<file path="src/rtl/time_keeper.sv">
`timescale 1ns/1ps
// time_keeper
//   Wall-clock core: divides clk down to a 1 Hz tick and keeps binary
//   hour/min/sec. A button-driven set mode lets the user edit hours and minutes.
//
//   Ports
//     clk, rst     system clock; asynchronous active-high reset
//     mode_btn     one-cycle pulse: RUN -> SET_HOUR -> SET_MIN -> RUN
//     inc_btn      one-cycle pulse: increments the field being edited
//     hour         0..23, binary
//     min, sec     0..59, binary
//     sec_tick     one-cycle pulse each time the prescaler wraps
//     edit_field   0 = RUN, 1 = editing hour, 2 = editing minute
//     blink        display blink enable: 1 in RUN, toggles per tick while editing
module time_keeper #(
   parameter int unsigned CLK_HZ = 50000000,
   parameter int unsigned PRE_W  = 26
) (
   input  logic       clk,
   input  logic       rst,
   input  logic       mode_btn,
   input  logic       inc_btn,
   output logic [4:0] hour,
   output logic [5:0] min,
   output logic [5:0] sec,
   output logic       sec_tick,
   output logic [1:0] edit_field,
   output logic       blink
);

   typedef enum logic [1:0] {
      RUN      = 2'd0,
      SET_HOUR = 2'd1,
      SET_MIN  = 2'd2
   } state_t;

   localparam logic [PRE_W-1:0] PRE_LAST = PRE_W'(CLK_HZ - 1);

   state_t           state;
   state_t           state_nx;
   logic [PRE_W-1:0] pre;
   logic             wrap;

   logic             enter_edit;
   logic             exit_edit;
   logic             run_tick;
   logic             inc_hour;
   logic             inc_min;

   assign wrap = (pre == PRE_LAST);

   // Next state and per-cycle strobes. A mode press always wins over inc.
   always_comb begin
      state_nx   = state;
      enter_edit = 1'b0;
      exit_edit  = 1'b0;
      run_tick   = 1'b0;
      inc_hour   = 1'b0;
      inc_min    = 1'b0;
      case (state)
         RUN: begin
            run_tick = wrap;
            if (mode_btn) begin
               state_nx   = SET_HOUR;
               enter_edit = 1'b1;
            end
         end
         SET_HOUR: begin
            if (mode_btn) state_nx = SET_MIN;
            else          inc_hour = inc_btn;
         end
         SET_MIN: begin
            if (mode_btn) begin
               state_nx  = RUN;
               exit_edit = 1'b1;
            end else begin
               inc_min = inc_btn;
            end
         end
         default: state_nx = RUN;
      endcase
   end

   always_ff @(posedge clk or posedge rst) begin
      if (rst) state <= RUN;
      else     state <= state_nx;
   end

   // The state register is itself the registered edit_field output.
   assign edit_field = state;

   always_ff @(posedge clk or posedge rst) begin
      if (rst) begin
         pre      <= '0;
         sec_tick <= 1'b0;
      end else begin
         sec_tick <= wrap;
         // Leaving set mode restarts the second so the first tick is a full period away.
         if (wrap || exit_edit) pre <= '0;
         else                   pre <= pre + 1'b1;
      end
   end

   always_ff @(posedge clk or posedge rst) begin
      if (rst) begin
         hour <= '0;
         min  <= '0;
         sec  <= '0;
      end else if (run_tick) begin
         // All carries resolve on one edge: 23:59:59 -> 00:00:00.
         if (sec == 6'd59) begin
            sec <= '0;
            if (min == 6'd59) begin
               min  <= '0;
               hour <= (hour == 5'd23) ? '0 : hour + 5'd1;
            end else begin
               min <= min + 6'd1;
            end
         end else begin
            sec <= sec + 6'd1;
         end
      end else begin
         if (inc_hour) hour <= (hour == 5'd23) ? '0 : hour + 5'd1;
         if (inc_min)  min  <= (min == 6'd59) ? '0 : min + 6'd1;
         if (exit_edit) sec <= '0;
      end
   end

   always_ff @(posedge clk or posedge rst) begin
      if (rst)                            blink <= 1'b1;
      else if (enter_edit)                blink <= 1'b0;
      else if (exit_edit)                 blink <= 1'b1;
      else if (state != RUN && wrap)      blink <= ~blink;
   end

endmodule

</file>
<file path="config.mk">
export PLATFORM = ihp-sg13g2
export DESIGN_NAME = time_keeper
export DESIGN_NICKNAME = d
export VERILOG_FILES = /design/src/rtl/time_keeper.sv
export SDC_FILE = /design/constraint.sdc
export NUM_CORES = 1
export LEC_CHECK = 0
export BUFFER_PORTS_ARGS = -buffer_cell sg13g2_buf_2
export CORE_UTILIZATION = 50
export CTS_CLUSTER_SIZE = 4
export DETAILED_ROUTE_END_ITERATION = 10
export PLACE_DENSITY = 0.79
export RECOVER_POWER = 25
export SETUP_SLACK_MARGIN = 0.5
export SYNTH_ARGS = -nofsm -noshare
export SYNTH_HDL_FRONTEND = slang
export SYNTH_SLANG_ARGS = --single-unit
</file>
<file path="constraint.sdc">
create_clock -name clk -period 3.6 [get_ports clk]
set_input_delay 0.18 -clock clk [delete_from_list [all_inputs] [get_ports clk]]
set_output_delay 0.18 -clock clk [all_outputs]
set_load 0.005 [all_outputs]
</file>
* Yosys cells after proc, flatten, opt, wreduce, memory -nomap -nowiden
Index checks and enable logic that the tools add are counted.
** Storage, ports and cells
- Flip-flop bits (word level) :: 47
- Word-level logic and storage cells :: 61
- Bits of input ports :: 4
- Output and inout port bits :: 21
** Cells by class
- Bitwise logic cells :: 1
- Eq/ne operators :: 11
- Reduce and logical (&&, ||, !) cells :: 11
- Add/sub/neg operators :: 4
- Mux-type cells :: 27
** Operator list (count)
- 2-to-1 mux 6 bit :: 7
- adder 26 x 1 -> 26 bit (second input constant) :: 1
- == test 26 bit (second input constant) :: 1
- 2-to-1 mux 26 bit :: 1
- 2-to-1 mux 5 bit :: 5
- adder 6 x 1 -> 6 bit (second input constant) :: 2
- == test 6 bit (second input constant) :: 2
- 2-to-1 mux 1 bit :: 10
- nonzero test 2 bit :: 4
- 2-to-1 mux 2 bit :: 3
- != test 2 bit (second input constant) :: 3
- one-hot mux 2 bit (3 select lines) :: 1
- AND reduction 3 bit :: 2
- adder 5 x 1 -> 5 bit (second input constant) :: 1
- == test 5 bit (second input constant) :: 1
- != test 2 x 1 -> 1 bit (second input constant) :: 2
- nonzero test 3 bit :: 1
- == test 2 x 1 -> 1 bit (second input constant) :: 1
- == test 2 bit (second input constant) :: 1
- logical NOT 2 bit :: 1
- AND reduction 2 bit :: 1
- logical AND 1 bit :: 1
- logical OR 1 bit :: 1
- inverter 1 bit :: 1

* Longest topological paths before layout
Gate-level depths: netlist of the first run.
- Depth after elaboration :: 5
- Depth in mapped cells :: 7
- Mapped depth without buffers :: 5

* Worst setup path before layout of the first run
OpenSTA, ideal clock, no wires.
- Path type :: flip-flop to flip-flop
- From :: reg pre[20]
- To :: reg sec[3]
- Library setup time :: 0.128 ns
- Required time :: 3.472 ns
- Arrival :: 1.197 ns
- Buffers on the path :: 1
- Period minus slack after synthesis :: 1.326 ns
- Stages on the path, launching flop included :: 7
- Setup slack :: 2.274 ns
- Path through :: dfrbpq_1 and4_2 nand4_1 nor4_2 buf_8 nand3_1 a22oi_1
** Between the ends
- Longest elaborated chain between the ends :: 3
- Elaborated cells between the ends (all ways) :: 4
- Classes of those cells :: 1 x eq/ne; 2 x mux; 1 x reduce/logical
** Ends and longest elaborated chain
- from (decl) :: line 41 : logic [PRE_W-1:0] pre;
- from (signal assigned) :: line 100 : else pre <= pre + 1'b1;
- == test 26 bit * :: line 50 : assign wrap = (pre == PRE_LAST);
- 2-to-1 mux 1 bit * :: line 60 : case (state)
- 2-to-1 mux 6 bit / nonzero test 2 bit (equally long branches)
- to (signal assigned) :: line 120 : sec <= sec + 6'd1;
- to (decl) :: line 25 : output logic [5:0] sec,
Every way passes the cells marked *; elsewhere a longest branch is shown, timed or not.
A chain may end at the register's enable or synchronous reset.

* Worst setup path after layout of the first run
Ends and elaborated chain as after synthesis.

==> run metrics, run 1 <==
worst vdd ir between 2000 and 3000 uV; Synth top area share roughly 50%; grt total ovfl 0; Filler cells 511; Synth top cells by count 47 x dfrbpq_1, 40 x nor2_1, 22 x nand3_1; total CTS buffers 9; fmax ~600 MHz; Max FO, Critical Path 8; Logic pwr share approximately a fifth; post-synth top area cell dfrbpq_1; well tap count 0; largest net degree at the start of global routing 9; count leader, synth dfrbpq_1; WS Path Type flip-flop to flip-flop; crit end category flip-flop; Clock Pin Slew Worst Setup and Hold Paths 0.05 ns; Placeable Area between 0.009 and 0.01 sq mm; final count of pins violating max slew 0; max-cap viol count 0; share of layout cells above drive strength 1 roughly 11%; status finished clean; Fin Clk Skew a little over 0.008 ns; DP Wirelength ~5.6 mm; number of distinct library cells after synthesis 30; Port Buffer Count 24; syn_nets slightly below 300; Cells after Synth between 200 and 300; Clock Sinks 47; Final ANT Viol Nets 0; setup bufs post-CTS 0; post-CTS resize count 0; effective utilization at floorplan between 50% and 60%; Area Growth Syn to Fin 7.33%; worst r2r src pre[20]; flop-to-flop setup slack ~1.9 ns; syn_area_per_cell between 15 and 20 sq um; switching power roughly 0.32 mW; end of the worst hold path edit_field[0]; Die H between 100 and 150 microns; Synth Cell Area around 0.0047 sq mm; ys flop type dfrbpq_1; DR iter-0 viols 161; Routed wire per std cell roughly 23 microns; die width approximately 130 microns; static leakage 273 nW; FP Rows 25; Fin. Hold Viols 0; drt drc 0; Clock Power Share between 10 and 15%; Global Route Usage Sum 6.16%; Worst R2R End sec[3]; first-pass GRT wire length between 10 and 15 mm; crit path time final between 1.5 and 2 ns; final setup vio count 0; register bit total from synthesis 47; max-fanout violation count 0; DR vias roughly 2,100; Util after Layout approximately 55%; via-per-instance ratio between 6 and 7; gpl congestion about 0.44; antenna diode instance count 0; HP Start mode_btn; clock tree from TritonCTS done; io pins 25; PD cells between 200 and 300 mW/mm^2; Tcrit/Tclk final between 40 and 50%; Setup TNS 0 ns; sequential share of power about two thirds; Worst Path Required roughly 3.7 ns; clock root buffer buf_4; Pint about 1.1 mW; Routed WL between 7 and 8 mm; Min-Delay Path Class primary input to flip-flop; CP Launch Type flip-flop; crit path DAT between 1.5 and 2 ns; cts hold-fix bufs 0; antenna violations before repair 0; Syn. warnings 1; hold path depth 3; DR pass1 iterations 4; register area share after synthesis ~49%; Slew HR a little under nine tenths; number of global-route vias before repair about 2,000; Sw Share a little under a quarter; unrepaired setup endpoints after global routing no; full die area 0.0173 sq mm; number of H-tree levels 3; largest cells by area after synthesis dfrbpq_1 49%, nor2_1 6.2%, xnor2_1 5.9%; Clock Latency Late Sink 0.24 ns; Final nets between 300 and 400; R2R depth 6; worst-margin pin slew between 0.3 and 0.4 ns; CTS Buffer Depth 2
-- through the flow --
step                      cells  hold slack [ns]  total power, mW  area, sq um  setup slack [ns]
final                       321            0.159             1.42         5000              1.92
after detailed placement    311            0.303             1.22         4860              1.96
after floorplan             285            0.279             1.11         4650              2.27
after CTS                   321            0.149             1.43         5000              1.94
after global placement      311            0.291             1.21         4860              2.05
after global routing        321            0.153             1.49         5000              1.75
-- power groups by stage --
stage	clock network [mW]	logic [mW]	registers (mW)
after global routing	0.232	0.303	0.956
final	0.208	0.268	0.941
after detailed placement	0	0.270	0.951
after floorplan	0	0.167	0.938
after global placement	0	0.265	0.946
after CTS	0.213	0.272	0.942
-- critical path, cell delays in order (launching register included) --
cell	delay, ns
dfrbpq_1	0.23
and4_2	0.25
nand4_1	0.25
nor4_2	0.36
buf_1	0.24
nand3_1	0.12
a22oi_1	0.10
-- registers in the layout, summed over array words and instances, names as in the netlist --
signal      count
pre            26
hour            5
edit_field      2
sec             6
sec_tick        1
blink           1
min             6
-- cell families (layout without fill, tap and decap cells) --
| logic type | after synthesis | after routing | synth area share [%] |
|---|---|---|---|
| mux | 5 | 5 | 1.95 |
| simple gates | 145 | 145 | 28.4 |
| buf+inv | 27 | 63 | 4.17 |
| flops | 47 | 47 | 49.5 |
| xor+xnor | 29 | 29 | 9.05 |
| compound gates | 32 | 32 | 6.94 |
-- area by class of cell --
type	count	area, sq um	area share, %
repair buffers	38	318	6.36
inverters	15	81.6	1.63
clock buffers	9	131	2.62
flip-flops and latches	47	2300	46.1
clock inverters	1	5.44	0.109
multi-input cells	211	2160	43.2
-- metal layers --
layer | wire, microns | global-route usage [%]
Metal2 | 4080 | 16.5
Metal3 | 3190 | 9.10
Metal5 | 0 | 0
Metal4 | 162 | 0.0547
-- worst max-delay path by stage --
stage	start	to
after floorplan	pre[20]	sec[3]
final	pre[20]	sec[3]
after global placement	pre[20]	sec[4]
after detailed placement	pre[20]	sec[3]
after global routing	pre[20]	sec[3]
after CTS	pre[20]	sec[3]
-- layout by cell type, fill, tap and decap left out, drive strengths merged, types with 5 or more instances in the layout --
master and n:
buf 47, o21ai 7, mux2 5, nand2 20
nand3 22, or2 6, inv 16, and2 9
a21oi 15, xnor2 19, dfrbpq 47, nor2 40
nor2b 8, nor4 12, xor2 10, a22oi 6
nand4 12
(Power assumes the default switching activity.)
==> run 2: changes to the inputs <==
--- a/config.mk
+++ b/config.mk
@@ -5,6 +5,7 @@
 export SDC_FILE = /design/constraint.sdc
 export NUM_CORES = 1
 export LEC_CHECK = 0
+export ABC_AREA = 1
 export BUFFER_PORTS_ARGS = -buffer_cell sg13g2_buf_2
 export CORE_UTILIZATION = 50
 export CTS_CLUSTER_SIZE = 4
==> constraint.sdc (replaced) <==
create_clock -name clk -period 1.55 [get_ports clk]
set_input_delay 0.0775 -clock clk [delete_from_list [all_inputs] [get_ports clk]]
set_output_delay 0.0775 -clock clk [all_outputs]
set_load 0.005 [all_outputs]
==> run 2 against run 1 <==
Compared with the run above: area after synthesis down 11%; core utilization up 15 points; register-to-register slack lost 1.9 ns; critical path depth is 13 higher; critical endpoint is now pre[22]; routed wire length grew 5.2%; power increased to 2.7 times the previous value.
==> run metrics, run 2 <==
Logic pwr share 22.6% (+3.7 points); Fin. Hold Viols 0 (unchanged); Fin Clk Skew 0.00589 ns (-0.00228 ns); crit path DAT 1.63 ns (-0.15 ns); routed wl Metal3 3.02 mm (-5.6%); count leader, synth dfrbpq_1; commonest cells after routing, fill and taps aside 51 x buf_1, 41 x dfrbpq_1, 38 x buf_2; effective utilization at floorplan 52.5% (+1.2 points); fmax 657 MHz (+10%); Final nets 375 (+15%); Metal4 routed wirelength 264 microns (+63%); syn_area_per_cell 15.5 sq um (-5.3%); unrepaired setup endpoints after global routing yes; antenna diode instance count 0 (unchanged); Filler cells 355 (-31%); full die area 0.0159 sq mm (-8.1%); via-per-instance ratio 5.59 (-13%); HP Start mode_btn; crit path time final 1.52 ns (-0.158 ns); Clock Pin Slew Worst Setup and Hold Paths 0.05 ns (about the same); most frequent CP cell buf_1; DP Wirelength 4.97 mm (-11%); Die H 126 microns (-4.1%); Area Growth Syn to Fin 32.8%; most common cell after layout, fill and taps aside buf_1; routing usage on Metal2 19.0% (+2.6 points); Total Power 3.82 mW (+170%); antenna violations before repair 0 (unchanged); syn_nets 272 (-5.9%); largest cells by area after synthesis dfrbpq_1 56%, nor2_1 6.7%, nand2_1 5.8%; Pint 2.87 mW (+160%); WS Path Type flip-flop to flip-flop; final instance area 0.00550 sq mm (+10%); worst-margin pin slew 0.275 ns (-0.0885 ns); register area share after synthesis 55.6% (+6.1 points); io pins 25 (unchanged); clock root buffer buf_4; Placeable Area 0.00789 sq mm (-13%); dpl cells 308 (-0.96%); well tap count 0 (unchanged); clock tree from TritonCTS done; Largest regs pre x26, min x6, sec x6; Clock Latency Late Sink 0.23 ns (about the same); Crit path depth 19 (+13); Synth top cells by count 47 x dfrbpq_1, 43 x inv_1, 38 x nor2_1; worst r2r src pre[22]; PD cells 694 mW/mm^2 (+140%); FP Rows 23 (-8.0%); Layout Cells excl Fill 375 (+17%); Synth top area share 55.6% (+6.1 points); final count of pins violating max slew 0 (unchanged); Util after Layout 69.7% (+15 points); die width 126 microns (-4.1%); largest net degree at the start of global routing 9 (unchanged); grt total ovfl 0 (unchanged); share of layout cells above drive strength 1 35.5% (+24 points); Routed WL 7.82 mm (+5.2%); number of distinct library cells after synthesis 22 (-27%); Cells after Synth 268 (-6.0%); Sw Share 24.7% (+1.9 points); Worst Path Required 1.66 ns (-2.04 ns); Syn. warnings 1 (unchanged); Setup TNS 0 ns (unchanged); pre-CTS WS 0.00330 ns (-1.96 ns); status finished clean; drt drc 0 (unchanged); DR iter-0 viols 153 (-5.0%); Final ANT Viol Nets 0 (unchanged); DR pass1 iterations 4 (unchanged); max-fanout violation count 0 (unchanged); worst vdd ir 18,000 uV (+510%); R2R depth 19 (+13); GR peak layer Metal2; Placed Instance Area 0.00453 sq mm (-6.8%); CTS Buffer Depth 2 (unchanged); Port Buffer Count 24 (unchanged); hold path depth 2 (-1); Clock Power Share 13.3% (-1.4 points); max reg flops 26 (unchanged); cells along the critical path inv_4, buf_1, buf_1, buf_1, buf_1, buf_1, buf_1, buf_1, buf_1, buf_1, buf_2, buf_2, buf_2, buf_1, buf_1, buf_1, buf_1, buf_1, a21oi_2; grt Metal4 use 0% (-0.055 points); final setup vio count 0 (unchanged); total CTS buffers 9 (unchanged); ys flop type dfrbpq_1; first-pass GRT wire length 12.3 mm (+1.1%); Reg with most FFs pre; wl on Metal2 4.54 mm (+11%); gpl congestion 0.487 (+9.5%); crit end category flip-flop; post-synth top area cell dfrbpq_1; Tcrit/Tclk final 98.2% (+52 points); Crit path buffers/inverters 18 (+17); cts hold-fix bufs 0 (unchanged); Max FO, Critical Path 2 (-6); CP Launch Point pre[22]; CP Launch Type flip-flop; switching power 0.944 mW (+190%); Slew HR 89.0% (+3.5 points); sequential share of power 64.1% (-2.3 points); register bit total from synthesis 47 (unchanged); Clock Sinks 47 (unchanged); Setup WS post-layout 0.0275 ns (-1.89 ns); max-cap viol count 0 (unchanged); DR vias 2,098 (+1.5%); Min-Delay Path Class primary input to flip-flop; Global Route Usage Sum 6.85% (+0.68 points); number of global-route vias before repair 2,062 (+2.3%); Synth Cell Area 0.00414 sq mm (-11%); Routed wire per std cell 20.9 microns (-9.9%); delay-heaviest family, CP buffers and inverters; hold_ws 0.0188 ns (-0.140 ns); static leakage 189 nW (-31%); CP max stage cell dfrbpq_2; number of H-tree levels 3 (unchanged); GR Util Metal3 9.56% (+0.47 points); slowest stage delay, CP 0.21 ns (-0.15 ns)
## run 2: layout make-up
| cell class | count | area (sq um) | area share (%) |
|---|---|---|---|
| flip-flops and latches | 47 | 2310 | 42.1 |
| multi-input cells | 175 | 1820 | 33.1 |
| repair buffers | 93 | 894 | 16.3 |
| inverters | 45 | 301 | 5.48 |
| clock buffers | 14 | 167 | 3.04 |
| clock inverters | 1 | 5.44 | 0.0990 |
## run 2: routing by layer
metal | share of wire (%) | up-vias
Metal2 | 58 | 923
Metal1 | - | 1115
Metal3 | 39 | 60
Metal5 | 0 | -
Metal4 | 3.4 | 0
## run 2: cells by family after synthesis
family,count (synthesis),share of synthesized area (%)
and+or+nand+nor,138,28.9
buffers and inverters,46,6.26
AOI/OAI and AO/OA,29,6.44
DFF,47,55.6
xor gates and xnor gates,8,2.80
## run 2: worst paths after layout
kind                                      end  slack [ns]
worst min-delay path            edit_field[1]        0.02
min in group asynchronous       edit_field[0]        0.16
worst max register to register        pre[22]        0.03
max in group asynchronous              pre[2]        1.07
worst min register to register        hour[2]        0.31
worst max-delay path                  pre[22]        0.03
## run 2: timing repair
| item | 4_1_cts | 5_1_grt |
|---|---|---|
| pin swaps | 13 | 9 |
| setup buffers | 45 | 7 |
| gates resized for setup | 33 | 52 |
| endpoints found under the setup margin | 42 | 43 |
## run 2: worst reg2reg max path: cells and delay by family, from the launching register on
kind	cells	stage delay (ns)
flip-flops	1	0.21
AO/OA/AOI/OAI	1	0.05
buffers and inverters	18	1.14
## run 2: power groups by stage
stage	sequential (mW)	combinational (mW)	clock, mW
global placement	2.43	0.678	0
global route	2.49	0.958	0.562
floorplan	2.39	0.435	0
CTS	2.43	0.753	0.515
finish	2.44	0.863	0.508
detailed placement	2.44	0.695	0
==> run 3: changes to the inputs <==
--- a/config.mk
+++ b/config.mk
@@ -5,7 +5,6 @@
 export SDC_FILE = /design/constraint.sdc
 export NUM_CORES = 1
 export LEC_CHECK = 0
-export ABC_AREA = 1
 export BUFFER_PORTS_ARGS = -buffer_cell sg13g2_buf_2
 export CORE_UTILIZATION = 50
 export CTS_CLUSTER_SIZE = 4
==> run 3 against run 2 <==
Compared with the run above: sequential power decreased by 11%; sequential cell count unchanged; final area grew 1.1%; worst hold slack better by 0.040 ns; final cell count is 3.5% lower; maximum frequency increased by 18%; critical path type unchanged; largest cell class unchanged; largest power group unchanged.
==> run metrics, run 3 (synthesis results as in run 1) <==
number of H-tree levels 3 (unchanged); drt drc 0 (unchanged); die width 131 microns (+4.3%); flop-to-flop setup slack 0.26 ns (+0.23 ns); final count of pins violating max slew 0 (unchanged); pre-CTS WS 0.165 ns (+0.162 ns); gpl congestion 0.468 (-3.9%); Max FO, Critical Path 7 (+5); well tap count 0 (unchanged); switching power 0.816 mW (-14%); clock root buffer buf_4; Largest regs pre x26, min x6, sec x6; slowest stage delay, CP 0.26 ns (+0.05 ns); Clock Power Share 15.3% (+2.0 points); Die H 131 microns (+4.3%); DR iter-0 viols 165 (+7.8%); Setup TNS 0 ns (unchanged); clock tree from TritonCTS done; grt total ovfl 0 (unchanged); largest net degree at the start of global routing 9 (unchanged); Setup WS post-layout 0.261 ns (+0.233 ns); Clock Sinks 47 (unchanged); worst-margin pin slew 0.264 ns (-0.0105 ns); Final ANT Viol Nets 0 (unchanged); Total Power 3.44 mW (-9.8%); fmax 776 MHz (+18%); Fin Clk Skew 0.00968 ns (+0.00378 ns); antenna diode instance count 0 (unchanged); Final nets 362 (-3.5%); crit end category flip-flop; delay-heaviest family, CP simple AND/OR/NAND/NOR gates; Worst Path Required 1.65 ns (about the same); total CTS buffers 9 (unchanged); R2R depth 7 (-12); Port Buffer Count 24 (unchanged); CTS Buffer Depth 2 (unchanged); Clock Pin Slew Worst Setup and Hold Paths 0.05 ns (about the same); static leakage 249 nW (+32%); hold_ws 0.0588 ns (+0.0400 ns); hold path depth 3 (+1); crit path DAT 1.39 ns (-0.24 ns); WS Path Type flip-flop to flip-flop; via-per-instance ratio 6.14 (+9.8%); CP Launch Type flip-flop; antenna violations before repair 0 (unchanged); cells along the critical path and4_2, buf_2, buf_8, nand3_1, or4_1, mux2_1, o21ai_1; unrepaired setup endpoints after global routing yes; DP Wirelength 5.64 mm (+14%); Logic pwr share 21.4% (-1.2 points); full die area 0.0173 sq mm (+8.8%); FP Rows 25 (+8.7%); Crit path buffers/inverters 2 (-16); Routed wire per std cell 23.1 microns (+11%); Sw Share 23.7% (-1.0 points); status finished clean; dpl cells 316 (+2.6%); Min-Delay Path Class primary input to flip-flop; max-cap viol count 0 (unchanged); DR vias 2,224 (+6.0%); Area Growth Syn to Fin 19.5%; Layout Cells excl Fill 362 (-3.5%); most common cell after layout, fill and taps aside buf_1; Slew HR 89.5% (+0.42 points); Global Route Usage Sum 6.67% (-0.18 points); Pint 2.63 mW (-8.6%); sequential share of power 63.3% (-0.8 points); DR pass1 iterations 4 (unchanged); PD cells 619 mW/mm^2 (-11%); Routed WL 8.37 mm (+6.9%); io pins 25 (unchanged); commonest cells after routing, fill and taps aside 38 x buf_1, 35 x dfrbpq_1, 34 x buf_2; crit path time final 1.29 ns (-0.233 ns); Crit path depth 7 (-12); Filler cells 468 (+32%); Reg with most FFs pre; final setup vio count 0 (unchanged); Clock Latency Late Sink 0.24 ns (about the same); effective utilization at floorplan 51.3% (-1.2 points); first-pass GRT wire length 13.1 mm (+6.5%); number of global-route vias before repair 2,226 (+8.0%); Placeable Area 0.00907 sq mm (+15%); worst vdd ir 10,200 uV (-43%); cts hold-fix bufs 0 (unchanged); Fin. Hold Viols 0 (unchanged); Tcrit/Tclk final 83.2% (-15 points); max reg flops 26 (unchanged); max-fanout violation count 0 (unchanged); share of layout cells above drive strength 1 27.9% (-7.6 points); CP max stage cell or4_1
run 3: changes by cell type in the layout (fill, tap and decap cells not counted), sizes merged, moves of 13 or more:
cell | before | now
buf | 107 | 88
inv | 46 | 16
nand2 | 39 | 20
nor3 | 28 | 4
xnor2 | 6 | 19
run 3: stage by stage:
step                util (%)  area [sq um]
floorplan                  -          4770
finish                  61.3          5560
detailed placement      55.0          4990
global placement        55.0          4990
CTS                     59.3          5380
global route            61.3          5560
run 3: area by class of cell:
class	count	area (sq um)	area share, %
clock buffers	14	167	3.00
clock inverters	1	5.44	0.0979
inverters	15	81.6	1.47
multi-input cells	211	2320	41.6
flip-flops and latches	47	2320	41.8
repair buffers	74	668	12.0
run 3: what timing repair did:
item                       in CTS  in global routing
cloned                          0                  0
setup buffers                  17                 14
setup endpoints to repair      43                 43
pin swaps                       5                 19
resized for setup              20                 17
run 3: metal layers:
metal	vias up	global-route usage, %	wire length, microns
Metal2	1022	17.6	4630
Metal5	-	0	0
Metal1	1167	-	-
Metal3	35	10.0	3530
Metal4	0	0	203
run 3: worst reg2reg max path, stage by stage, from the launching register on:
cell and delay (ns):
dfrbpq_1 0.19, and4_2 0.21, buf_2 0.09, buf_8 0.07, nand3_1 0.07, or4_1 0.26
mux2_1 0.16, o21ai_1 0.10
run 3: final timing paths:
check                      startpoint       endpoint
max reg2reg                   pre[23]         sec[2]
min reg2reg                    sec[1]         sec[1]
min                          mode_btn  edit_field[0]
max                           pre[23]         sec[2]
max in group asynchronous         rst        pre[20]
min in group asynchronous         rst         min[5]
run 3: power groups by stage:
| stage | Clock [mW] | Sequential, mW | Combinational [mW] |
|---|---|---|---|
| 2_1_floorplan | 0 | 2.18 | 0.422 |
| 3_3_place_gp | 0 | 2.20 | 0.659 |
| 3_5_place_dp | 0 | 2.21 | 0.674 |
| 4_1_cts | 0.535 | 2.19 | 0.691 |
| 5_1_grt | 0.579 | 2.20 | 0.832 |
| 6_report | 0.527 | 2.18 | 0.736 |
